==> config.mk <==
export PLATFORM = asap7
export DESIGN_NAME = dispense_mech
export DESIGN_NICKNAME = d
export VERILOG_FILES = /design/src/rtl/dispense_mech.sv
export SDC_FILE = /design/constraint.sdc
export NUM_CORES = 1
export LEC_CHECK = 0
export ABC_AREA = 1
export BUFFER_PORTS_ARGS = -buffer_cell BUFx2_ASAP7_75t_R
export CAP_MARGIN = 20
export CORE_UTILIZATION = 45
export CORNER = TC
export CTS_CLUSTER_DIAMETER = 10
export DETAILED_ROUTE_END_ITERATION = 8
export GPL_TIMING_DRIVEN = 1
export PLACE_DENSITY = 0.69
export SLEW_MARGIN = 10
export SYNTH_ARGS = -nofsm -noshare
export SYNTH_HDL_FRONTEND = slang
export SYNTH_SLANG_ARGS = --single-unit
==> constraint.sdc <==
# times in ps, capacitances in fF
create_clock -name Clock -period 320 [get_ports Clock]
set_input_delay 16 -clock Clock [delete_from_list [all_inputs] [get_ports Clock]]
set_output_delay 16 -clock Clock [all_outputs]
set_load 0.5 [all_outputs]
==> src/rtl/dispense_mech.sv <==
// dispense_mech: responder-side sequencer for the cup-drop motor and coffee valve.
// Handles the Place_cup/Cup_rdy and Inject_cof/Cof_rdy four-phase handshakes.
// Times each drop and pour with one shared down-counter and reports cup faults.
module dispense_mech #(
   parameter int unsigned CUP_CYCLES  = 50,
   parameter int unsigned POUR_CYCLES = 200
) (
   input  logic Clock,
   input  logic Reset_n,
   input  logic Place_cup,
   input  logic Inject_cof,
   input  logic Cup_sensor,
   output logic Cup_rdy,
   output logic Cof_rdy,
   output logic Cup_motor,
   output logic Valve_open,
   output logic Busy,
   output logic Fault
);

   localparam int unsigned CNT_W = 16;
   localparam logic [CNT_W-1:0] CUP_LOAD  = CNT_W'(CUP_CYCLES - 1);
   localparam logic [CNT_W-1:0] POUR_LOAD = CNT_W'(POUR_CYCLES - 1);

   typedef enum logic [2:0] {
      S_IDLE,
      S_DROP,
      S_CUP_OK,
      S_HOLD,
      S_POUR,
      S_COF_OK,
      S_REMOVE,
      S_FAULT
   } state_t;

   state_t           state_q, state_d;
   logic [CNT_W-1:0] cnt_q, cnt_d;
   logic [1:0]       sync_q;
   logic             sens_s;
   logic             cnt_zero;

   logic cup_rdy_d, cof_rdy_d, cup_motor_d, valve_open_d, busy_d, fault_d;

   assign sens_s   = sync_q[1];
   assign cnt_zero = (cnt_q == '0);

   // Two-flop synchronizer for the asynchronous cup sensor.
   always_ff @(posedge Clock or negedge Reset_n) begin
      if (!Reset_n) begin
         sync_q <= 2'b00;
      end else begin
         sync_q <= {sync_q[0], Cup_sensor};
      end
   end

   // State and shared phase counter.
   always_ff @(posedge Clock or negedge Reset_n) begin
      if (!Reset_n) begin
         state_q <= S_IDLE;
         cnt_q   <= '0;
      end else begin
         state_q <= state_d;
         cnt_q   <= cnt_d;
      end
   end

   // Next-state, counter update and Moore decode of the next state.
   always_comb begin
      state_d      = state_q;
      cnt_d        = cnt_q;
      cup_rdy_d    = 1'b0;
      cof_rdy_d    = 1'b0;
      cup_motor_d  = 1'b0;
      valve_open_d = 1'b0;
      busy_d       = 1'b0;
      fault_d      = 1'b0;

      unique case (state_q)
         S_IDLE: begin
            // Place_cup has priority; a lone Inject_cof is ignored here.
            if (Place_cup) begin
               state_d = S_DROP;
               cnt_d   = CUP_LOAD;
            end
         end
         S_DROP: begin
            if (cnt_zero) begin
               state_d = sens_s ? S_CUP_OK : S_FAULT;
            end else begin
               cnt_d = cnt_q - CNT_W'(1);
            end
         end
         S_CUP_OK: begin
            // Losing the cup outranks the handshake.
            if (!sens_s) begin
               state_d = S_FAULT;
            end else if (!Place_cup) begin
               state_d = S_HOLD;
            end
         end
         S_HOLD: begin
            if (!sens_s) begin
               state_d = S_IDLE;
            end else if (Inject_cof) begin
               state_d = S_POUR;
               cnt_d   = POUR_LOAD;
            end
         end
         S_POUR: begin
            // Cup pulled mid-pour closes the valve on the next edge.
            if (!sens_s) begin
               state_d = S_FAULT;
            end else if (cnt_zero) begin
               state_d = S_COF_OK;
            end else begin
               cnt_d = cnt_q - CNT_W'(1);
            end
         end
         S_COF_OK: begin
            if (!Inject_cof) begin
               state_d = S_REMOVE;
            end
         end
         S_REMOVE: begin
            // A new Place_cup waits until the served cup is gone.
            if (!sens_s) begin
               state_d = S_IDLE;
            end
         end
         S_FAULT: begin
            if (!Place_cup && !Inject_cof && !sens_s) begin
               state_d = S_IDLE;
            end
         end
         default: begin
            state_d = S_IDLE;
         end
      endcase

      cup_rdy_d    = (state_d == S_CUP_OK);
      cof_rdy_d    = (state_d == S_COF_OK);
      cup_motor_d  = (state_d == S_DROP);
      valve_open_d = (state_d == S_POUR);
      busy_d       = (state_d != S_IDLE);
      fault_d      = (state_d == S_FAULT);
   end

   // Registered outputs, aligned with the state register.
   always_ff @(posedge Clock or negedge Reset_n) begin
      if (!Reset_n) begin
         Cup_rdy    <= 1'b0;
         Cof_rdy    <= 1'b0;
         Cup_motor  <= 1'b0;
         Valve_open <= 1'b0;
         Busy       <= 1'b0;
         Fault      <= 1'b0;
      end else begin
         Cup_rdy    <= cup_rdy_d;
         Cof_rdy    <= cof_rdy_d;
         Cup_motor  <= cup_motor_d;
         Valve_open <= valve_open_d;
         Busy       <= busy_d;
         Fault      <= fault_d;
      end
   end

endmodule

== Word level (Yosys, flattened, before mapping) ==
Index checks and enable logic that the tools add are counted.
Word-level totals
  output and inout port bits: 6
  latch bits: 0
  register bits: 27
  bits of input ports: 5
  logic and storage cells: 55
  bits in read-only memories: 0
  memories kept: 0
  RAM bits: 0
Cells by class
  shifts and indexed selects: 0
  multiplexer cells: 19
  bitwise gates (word level): 0
  add/sub/neg operators: 1
  $lt $le $gt $ge: 0
  divide/modulo/power cells: 0
  reductions and logical operators: 10
  equality and inequality tests: 16
  $mul: 0
Operators with widths (number)
  16-bit two-way mux: 5
  16-bit case mux with 4 select lines: 1
  3-bit two-way mux: 12
  3-bit case mux with 8 select lines: 1
  3-bit == test (second input constant): 7
  16-bit zero test: 1
  16-bit by 1-bit subtractor with 16-bit output (second input constant): 1
  3-bit by 2-bit == test with 1-bit output (second input constant): 3
  2-bit != test (second input constant): 4
  3-bit by 1-bit == test with 1-bit output (second input constant): 2
  5-bit AND reduction: 1
  4-bit nonzero test: 1
  1-bit zero test: 3
  3-bit zero test: 1
  3-bit nonzero test: 1
  1-bit logical AND: 2

== Depth between registers and ports, before layout ==
Gate-level depths: netlist of the first run.
  depth after elaboration: 6
  mapped depth: 11
  mapped depth without buffers: 10

== Least setup slack after synthesis of the first run ==
Ideal clock, no wire load.
  kind: register -> register
  from: register state_q[1]
  to: register cnt_q[12]
  arrival time: 271.5 ps
  path buffers: 1
  setup slack: 20.0 ps
  required time: 291.4 ps
  cell stages (with the launch flop): 11
  setup time: 28.6 ps
  clock period less this slack: 300.0 ps
  cells stage by stage: DFFASRHQNx1 INVx2 NOR2x1 NAND2x1 OAI21x1 INVx1 NAND2x1 NOR2x2 BUFx6f AO21x1 AOI21x1
Between the ends
  word-level cells in the longest chain between the ends: 3
  elaborated cells on any way between the ends: 11
  those cells by class: eq/ne: 7; mux: 1; reduce/logical: 3
Ends and longest elaborated chain
  start, declared: RTL line 36  | state_t state_q, state_d;
  start signal, assigned: RTL line 62  | state_q <= state_d;
  3-bit == test, or another cell as far along: RTL line 78  | unique case (state_q)
  4-bit nonzero test (no source line) or 2-bit != test (tied branches)
  5-bit AND reduction (no source line)
  end signal, assigned: RTL line 63  | cnt_q <= cnt_d;
  end, declared: RTL line 37  | logic [CNT_W-1:0] cnt_q, cnt_d;
Several ways; a longest one is shown, not always the timed one.
A chain may end at the register's enable or synchronous reset.

== Worst setup path in the final report of the first run ==
  from: register state_q[0]
  to: register cnt_q[1]
Same word-level chain as after synthesis.

==> implementation parameters, run 1 <==
Parameter                              Value

CTS
  Clock-pin slew on the worst setup and hold paths    47 ps
  CTS tree    built
  Number of buffers created by CTS    3
  Total number of clock tree sinks    27
  Clock tree root buffer cell    BUFx2
  Worst-skew pair later-pin latency    52 ps
  Clock Tree Buf Depth    2
  Number of levels in the clock H-tree    1

Critical path
  Worst setup path startpoint    state_q[0]$_DFF_PN0_
  Critical path capture point    cnt_q[1]$_DFFE_PN0P_
  Worst setup path class    reg -> reg
  Type of origin of the critical path    register
  Capture point of the worst reg-to-reg path    cnt_q[1]$_DFFE_PN0P_
  Largest fanout on the critical path    6
  Required @ worst endpoint    354 ps
  Worst setup slack for register-to-register paths    14 ps
  Critical Path AT    340 ps
  R2R depth    10
  Critical path capture point type    register
  Worst R2R Start    state_q[0]$_DFF_PN0_

Logic synthesis
  Leading post-synthesis cells by instance count    DFFASRHQNx1, INVx1, NAND2x1, NOR2x1
  Number of synthesized register bits    27
  Commonest register cell after synthesis    DFFASRHQNx1
  Synth top area share    36.17%
  Area leader, netlist    DFFASRHQNx1
  Biggest area contributors in the synthesized netlist    DFFASRHQNx1, NAND2x1, NOR2x1, NAND3x1, NAND2x2
  FFs w/ async S/R, synth    100.0%
  Mapped Cells    202
  Summed instance area of the synthesized netlist    28.30 um2
  Distinct cell type count of the synthesized netlist    32
  Synth warn    1
  Post-Syn Area per Cell    0.1401 um2
  Register area share after synthesis    36.17%
  Library cell with the highest instance count after synthesis    DFFASRHQNx1

Place
  Global placement routability congestion    0.5443
  Cell area reported after detailed placement    32.09 um2
  I/O Buffers    10
  Detailed placement HPWL    351.9 um

Timing
  Final Critical Period    306.1 ps
  Final worst-path cycle share    95.64%
  Final hold violation count    0
  Unrepaired setup endpoints after global routing    false
  Achievable frequency    3.267 GHz
  Setup violations, final    0
  Final clock skew    5.876 ps
  Total Negative Setup Slacks    0 ps
  Slew Limit Headroom    62.43%
  Slew at the pin closest to its max-slew limit    120.2 ps
  Final-report max-slew violation count    0

Routing
  Total length of routed wires    440 um
  First drt pass iteration count    2
  Vias post-DR    1735
  Violation count after the first detailed-route iteration    25
  Count of antenna-violating nets left after detailed routing    0
  # DRC    0
  Vias per std cell    5.473
  Wire length per cell    1.388 um

Cells and area
  Area grow syn2layout    19.58%
  Number of diodes added for antenna fixing    0
  Design area    33.84 um2
  Layout cell share with drive strength beyond 1    33.20%
  Sequential cell area    10.24 um2
  Area of the multi-input gates    15.75 um2
  Filler cell count in the final layout    352
  Number of nets in the finished design    265
  Share of the core filled with cells in the final layout    54.82%

Run status
  Outcome    finished clean

Floorplan
  Core Box Area    61.73 um2
  Count of pins on the block boundary    11
  Initial Utilization    45.84%
  DIE WIDTH    9.930 um
  Area of the die    98.60 um2
  Height of the die    9.930 um
  Num rows    29

Global route
  Number of global-route vias before repair    1727
  Total gr overflow    0
  Global-route wire length before repair    763 um
  GRT Util Overall    5.958%
  Maximum number of pins on one net before global-route repair    28

Run
  # Max-Cap Violations    0

Power
  Highest ir drop seen on vdd    5273 uV
  Leakage power summed over all cells    22.91 nW
  Total power divided by cell area    24350 mW/mm2

Hold path
  Path category of the worst min-delay check    in -> reg
-- through the flow --
step	hold WS (ps)	total power, W	setup WS (ps)	std cells
detailed placement	21.67	0.0007343	-4.315	301
floorplan	-5.163	0.0006728	19.97	228
CTS	3.603	0.0007865	0.2572	312
global placement	21.53	0.0007307	1.895	301
finish	4.974	0.0008239	13.95	317
global route	3.874	0.0008589	2.612	317
-- layout by cell type (no fill, tap or decap), drive strengths merged --
| cell type | n |
|---|---|
| OA211 | 1 |
| NAND3 | 10 |
| AND2 | 8 |
| TIEHI | 27 |
| OA21 | 5 |
| AO21 | 9 |
| NOR3 | 5 |
| BUF | 36 |
| DFFASRHQN | 27 |
| AOI21 | 5 |
| OAI22 | 7 |
| OAI21 | 9 |
| INV | 36 |
| AND3 | 6 |
| NAND2 | 31 |
| XOR2 | 1 |
| AOI211 | 1 |
| AO22 | 3 |
| OR3 | 1 |
| NOR2 | 31 |
-- power breakdown --
group	leakage (nW)	switching (W)	internal (W)
Sequential	4.27	0.0000291	0.000136
Combinational	18.4	0.000364	0.000252
Clock	0.273	0.0000299	0.0000128
Total	22.9	0.000423	0.000401
-- critical path, stage by stage (launching register included) --
cell and delay [ps]:
DFFASRHQNx1 69, BUFx6f 26, INVx2 12, AND3x4 34, NOR2x2 24, INVx3 19
NAND2x2 14, NAND2x2 25, NOR2x1 19, OR3x1 33, OAI21x1 9
-- routing by layer --
layer	GRT usage, %	wire (um)	vias up	share of wire (%)
M1	-	-	721	-
M2	12.56	177	953	40
M7	0	0	-	0
M3	13.30	232	52	53
M4	1.241	21	9	4.8
M6	0	0	0	0
M5	1.596	9	0	2.0
-- worst min-delay path by stage --
stage | slack, ps | from | end | cells past startpoint
global route | 4 | Cup_sensor | sync_q[0]$_DFF_PN0_ | 4
finish | 5 | Inject_cof | state_q[1]$_DFF_PN0_ | 4
global placement | 22 | Cup_sensor | sync_q[0]$_DFF_PN0_ | 1
CTS | 4 | Inject_cof | state_q[1]$_DFF_PN0_ | 4
detailed placement | 22 | Cup_sensor | sync_q[0]$_DFF_PN0_ | 1
floorplan | -5 | Reset_n | Busy$_DFF_PN0_ | 0
-- sequential cells by signal, summed over array words and instances, names as in the netlist --
| signal | flops |
|---|---|
| Busy | 1 |
| Cup_rdy | 1 |
| cnt_q | 16 |
| state_q | 3 |
| Valve_open | 1 |
| Cof_rdy | 1 |
| Cup_motor | 1 |
| sync_q | 2 |
| Fault | 1 |
-- timing repair --
item | CTS | global route
hold endpoints to repair | 28 | 0
setup buffers | 2 | 5
hold buffers | 5 | 0
pin swaps | 0 | 2
endpoints found under the setup margin | 3 | 6
gates resized for setup | 0 | 2
-- kinds of logic (layout without fill, tap and decap cells) --
kind of cell / after synthesis / after routing / synth area share, %
AND/OR/NAND/NOR: 92 / 92 / 37.97
buffers and inverters: 41 / 72 / 8.707
AO/OA/AOI/OAI: 40 / 40 / 16.43
flip-flops: 27 / 27 / 36.17
other: 1 / 27 / 0.1546
XOR/XNOR: 1 / 1 / 0.5667
-- cell type report --
cell class              instances  share of cell area, %
repair buffers                 32                  8.488
flip-flops and latches         27                  30.25
clock buffers                   4                 0.8617
multi-input cells             133                  46.53
tie cells                      27                  3.490
well taps                      58                  4.998
inverters                      36                  5.386
Power figures use the tool's default switching activity.
==> inputs of run 2 (changes only) <==
Settings changed: ABC_AREA 1 to unset, CTS_CLUSTER_SIZE set to 30.
Clock period 320 ps to 330 ps, I/O delays scaled along.
==> implementation parameters, run 2 <==
Parameter                              Value

Cells and area
  Commonest non-fill, non-tap cells in the layout    DFFASRHQNx1, TIEHIx1, INVx1
  Filler cell count in the final layout    307 (-13%)
  Number of diodes added for antenna fixing    0 (unchanged)
  Largest registers ranked by flip-flop count    cnt_q (16), state_q (3), sync_q (2)
  Area grow syn2layout    15.57%
  Number of nets in the finished design    240 (-9.4%)
  Largest register by flop count    cnt_q
  Layout cell share with drive strength beyond 1    33.76% (+0.56 points)
  Largest register FFs    16 (unchanged)

Global route
  Total gr overflow    0 (unchanged)
  GRT Util Overall    6.164% (+0.21 points)
  Global-route wire length before repair    785 um (+2.9%)
  Maximum number of pins on one net before global-route repair    28 (unchanged)
  Number of global-route vias before repair    1742 (+0.87%)

CTS
  CTS tree    built
  Number of levels in the clock H-tree    1 (unchanged)
  Number of buffers created by CTS    3 (unchanged)
  Clock Tree Buf Depth    2 (unchanged)
  Total number of clock tree sinks    27 (unchanged)
  Post-CTS Setup Repair Bufs    0 (-2)
  Clock-pin slew on the worst setup and hold paths    45 ps (-2 ps)
  Clock tree root buffer cell    BUFx2
  Worst-skew pair later-pin latency    51 ps (about the same)

Power
  Total power divided by cell area    19340 mW/mm2 (-21%)
  Leakage power summed over all cells    21.12 nW (-7.8%)
  Highest ir drop seen on vdd    4845 uV (-8.1%)

Critical path
  Cell with the largest stage delay on the worst path    DFFASRHQNx1
  Cell-by-cell listing of the critical path    AND5x2 > AND2x2 > AND5x1 > AO221x1 > AND4x2
  Largest fanout on the critical path    7 (+1)
  Critical path capture point type    register
  Worst setup path class    reg -> reg
  Type of origin of the critical path    register
  Critical path's largest stage delay    82 ps (+13 ps)
  Critical Path AT    339 ps (about the same)
  Required @ worst endpoint    365 ps (+12 ps)

Logic synthesis
  Summed instance area of the synthesized netlist    27.06 um2 (-4.4%)
  Number of synthesized register bits    27 (unchanged)
  Mapped Cells    188 (-6.9%)
  Distinct cell type count of the synthesized netlist    40 (+25%)
  Leading post-synthesis cells by instance count    DFFASRHQNx1, INVx1, AND3x1
  FFs w/ async S/R, synth    100.0% (unchanged)
  Synth top area share    37.82% (+1.7 points)
  Commonest register cell after synthesis    DFFASRHQNx1
  Area leader, netlist    DFFASRHQNx1
  Post-Syn Area per Cell    0.1439 um2 (+2.7%)
  Synth warn    1 (unchanged)
  Register area share after synthesis    37.82% (+1.7 points)
  Library cell with the highest instance count after synthesis    DFFASRHQNx1
  Biggest area contributors in the synthesized netlist    DFFASRHQNx1, OAI22x1, AND3x1, OA21x2, INVx1

Routing
  M3 wirelength from detailed routing    241 um (+3.9%)
  # DRC    0 (unchanged)
  First drt pass iteration count    4 (+2)
  Vias post-DR    1937 (+12%)
  Count of antenna-violating nets left after detailed routing    0 (unchanged)
  Routed length on M4    35 um (+67%)
  M2 Routed Length    189 um (+6.8%)
  Vias per std cell    6.679 (+22%)
  Wire length per cell    1.638 um (+18%)
  Violation count after the first detailed-route iteration    52 (+110%)
  Total length of routed wires    475 um (+8.0%)

Timing
  Final hold violation count    0 (unchanged)
  Setup violations, final    0 (unchanged)
  Final clock skew    4.981 ps (-0.8957 ps)
  Final-report max-slew violation count    0 (unchanged)
  Total Negative Setup Slacks    0 ps (unchanged)
  Final worst-path cycle share    91.97% (-3.7 points)
  Achievable frequency    3.295 GHz (+0.84%)
  Unrepaired setup endpoints after global routing    false
  Slew at the pin closest to its max-slew limit    119.6 ps (-0.5840 ps)
  Slew Limit Headroom    62.62% (+0.18 points)
  Final Critical Period    303.5 ps (-2.558 ps)
  Post-Route Hold Slack    6.885 ps (+1.911 ps)

Floorplan
  DIE WIDTH    9.754 um (-1.8%)
  Height of the die    9.754 um (-1.8%)
  Initial Utilization    46.35% (+0.51 points)
  Area of the die    95.14 um2 (-3.5%)
  Core Box Area    58.38 um2 (-5.4%)
  Num rows    28 (-3.4%)
  Count of pins on the block boundary    11 (unchanged)

Hold path
  Path category of the worst min-delay check    in -> async

Place
  I/O Buffers    10 (unchanged)
  Detailed placement HPWL    358.5 um (+1.9%)
  Global placement routability congestion    0.5175 (-4.9%)

Run
  # Max-Cap Violations    0 (unchanged)

Run status
  Outcome    finished clean
-- run 2: metrics by stage --
stage	cells	power (W)	utilization, %	cell area [um2]	setup WS [ps]
2_1_floorplan	214	0.0005097	-	28.20	38.88
3_3_place_gp	281	0.0005655	52.45	30.62	35.24
3_5_place_dp	281	0.0005652	52.45	30.62	33.75
4_1_cts	290	0.0006057	53.57	31.27	25.66
5_1_grt	290	0.0006277	53.57	31.27	21.73
6_report	290	0.0006050	53.57	31.27	26.50
-- run 2: worst paths after layout --
check,start,endpoint,slack [ps],cells after the start
max,cnt_q[5]$_DFFE_PN0P_,Fault$_DFF_PN0_,27,5
min,Reset_n,sync_q[1]$_DFF_PN0_,7,3
max reg2reg,cnt_q[5]$_DFFE_PN0P_,Fault$_DFF_PN0_,27,5
min reg2reg,sync_q[0]$_DFF_PN0_,sync_q[1]$_DFF_PN0_,47,1
max in group asynchronous,Reset_n,cnt_q[13]$_DFFE_PN0P_,292,3
min in group Clock,Cup_sensor,sync_q[0]$_DFF_PN0_,8,4
-- run 2: cell families after synthesis --
logic type,share of synthesized area [%]
flip-flops,37.82
other,0.1616
AO/OA/AOI/OAI,27.53
AND/OR/NAND/NOR,26.19
buffers and inverters,7.705
XOR/XNOR,0.5927
-- run 2: worst max-delay path: cells and delay by family, from the launching register on --
family          cells  cell delay (ps)
compound gates      1               42
flops               1               82
simple gates        4              162
-- run 2: per-layer routing --
layer	track usage [%]	share of wire, %	up-vias
M7	0	0	-
M6	0	0	0
M5	1.319	1.7	0
M4	1.223	7.4	11
M3	12.98	51	97
M2	14.15	40	1078
M1	-	-	751
-- run 2: what timing repair did --
item                       CTS  global route
hold buffers                 5             0
hold endpoints to repair    28             0
setup endpoints to repair    0             0
gates resized for setup      0             0
-- run 2: final cells by class --
| cell class | count | area [um2] | area share (%) |
|---|---|---|---|
| inverter | 24 | 1.094 | 3.497 |
| timing repair buffer | 27 | 2.143 | 6.853 |
| sequential | 27 | 10.24 | 32.73 |
| tie | 27 | 1.181 | 3.776 |
| multi-input combinational | 125 | 14.70 | 46.99 |
| tap | 56 | 1.633 | 5.221 |
| clock buffer | 4 | 0.2916 | 0.9324 |
-- run 2: report_power, final --
group	switching, W	internal [W]	leakage (nW)
registers	0.0000323	0.000123	4.31
logic	0.000218	0.000190	16.5
clock network	0.0000283	0.0000124	0.273
total	0.000279	0.000326	21.1
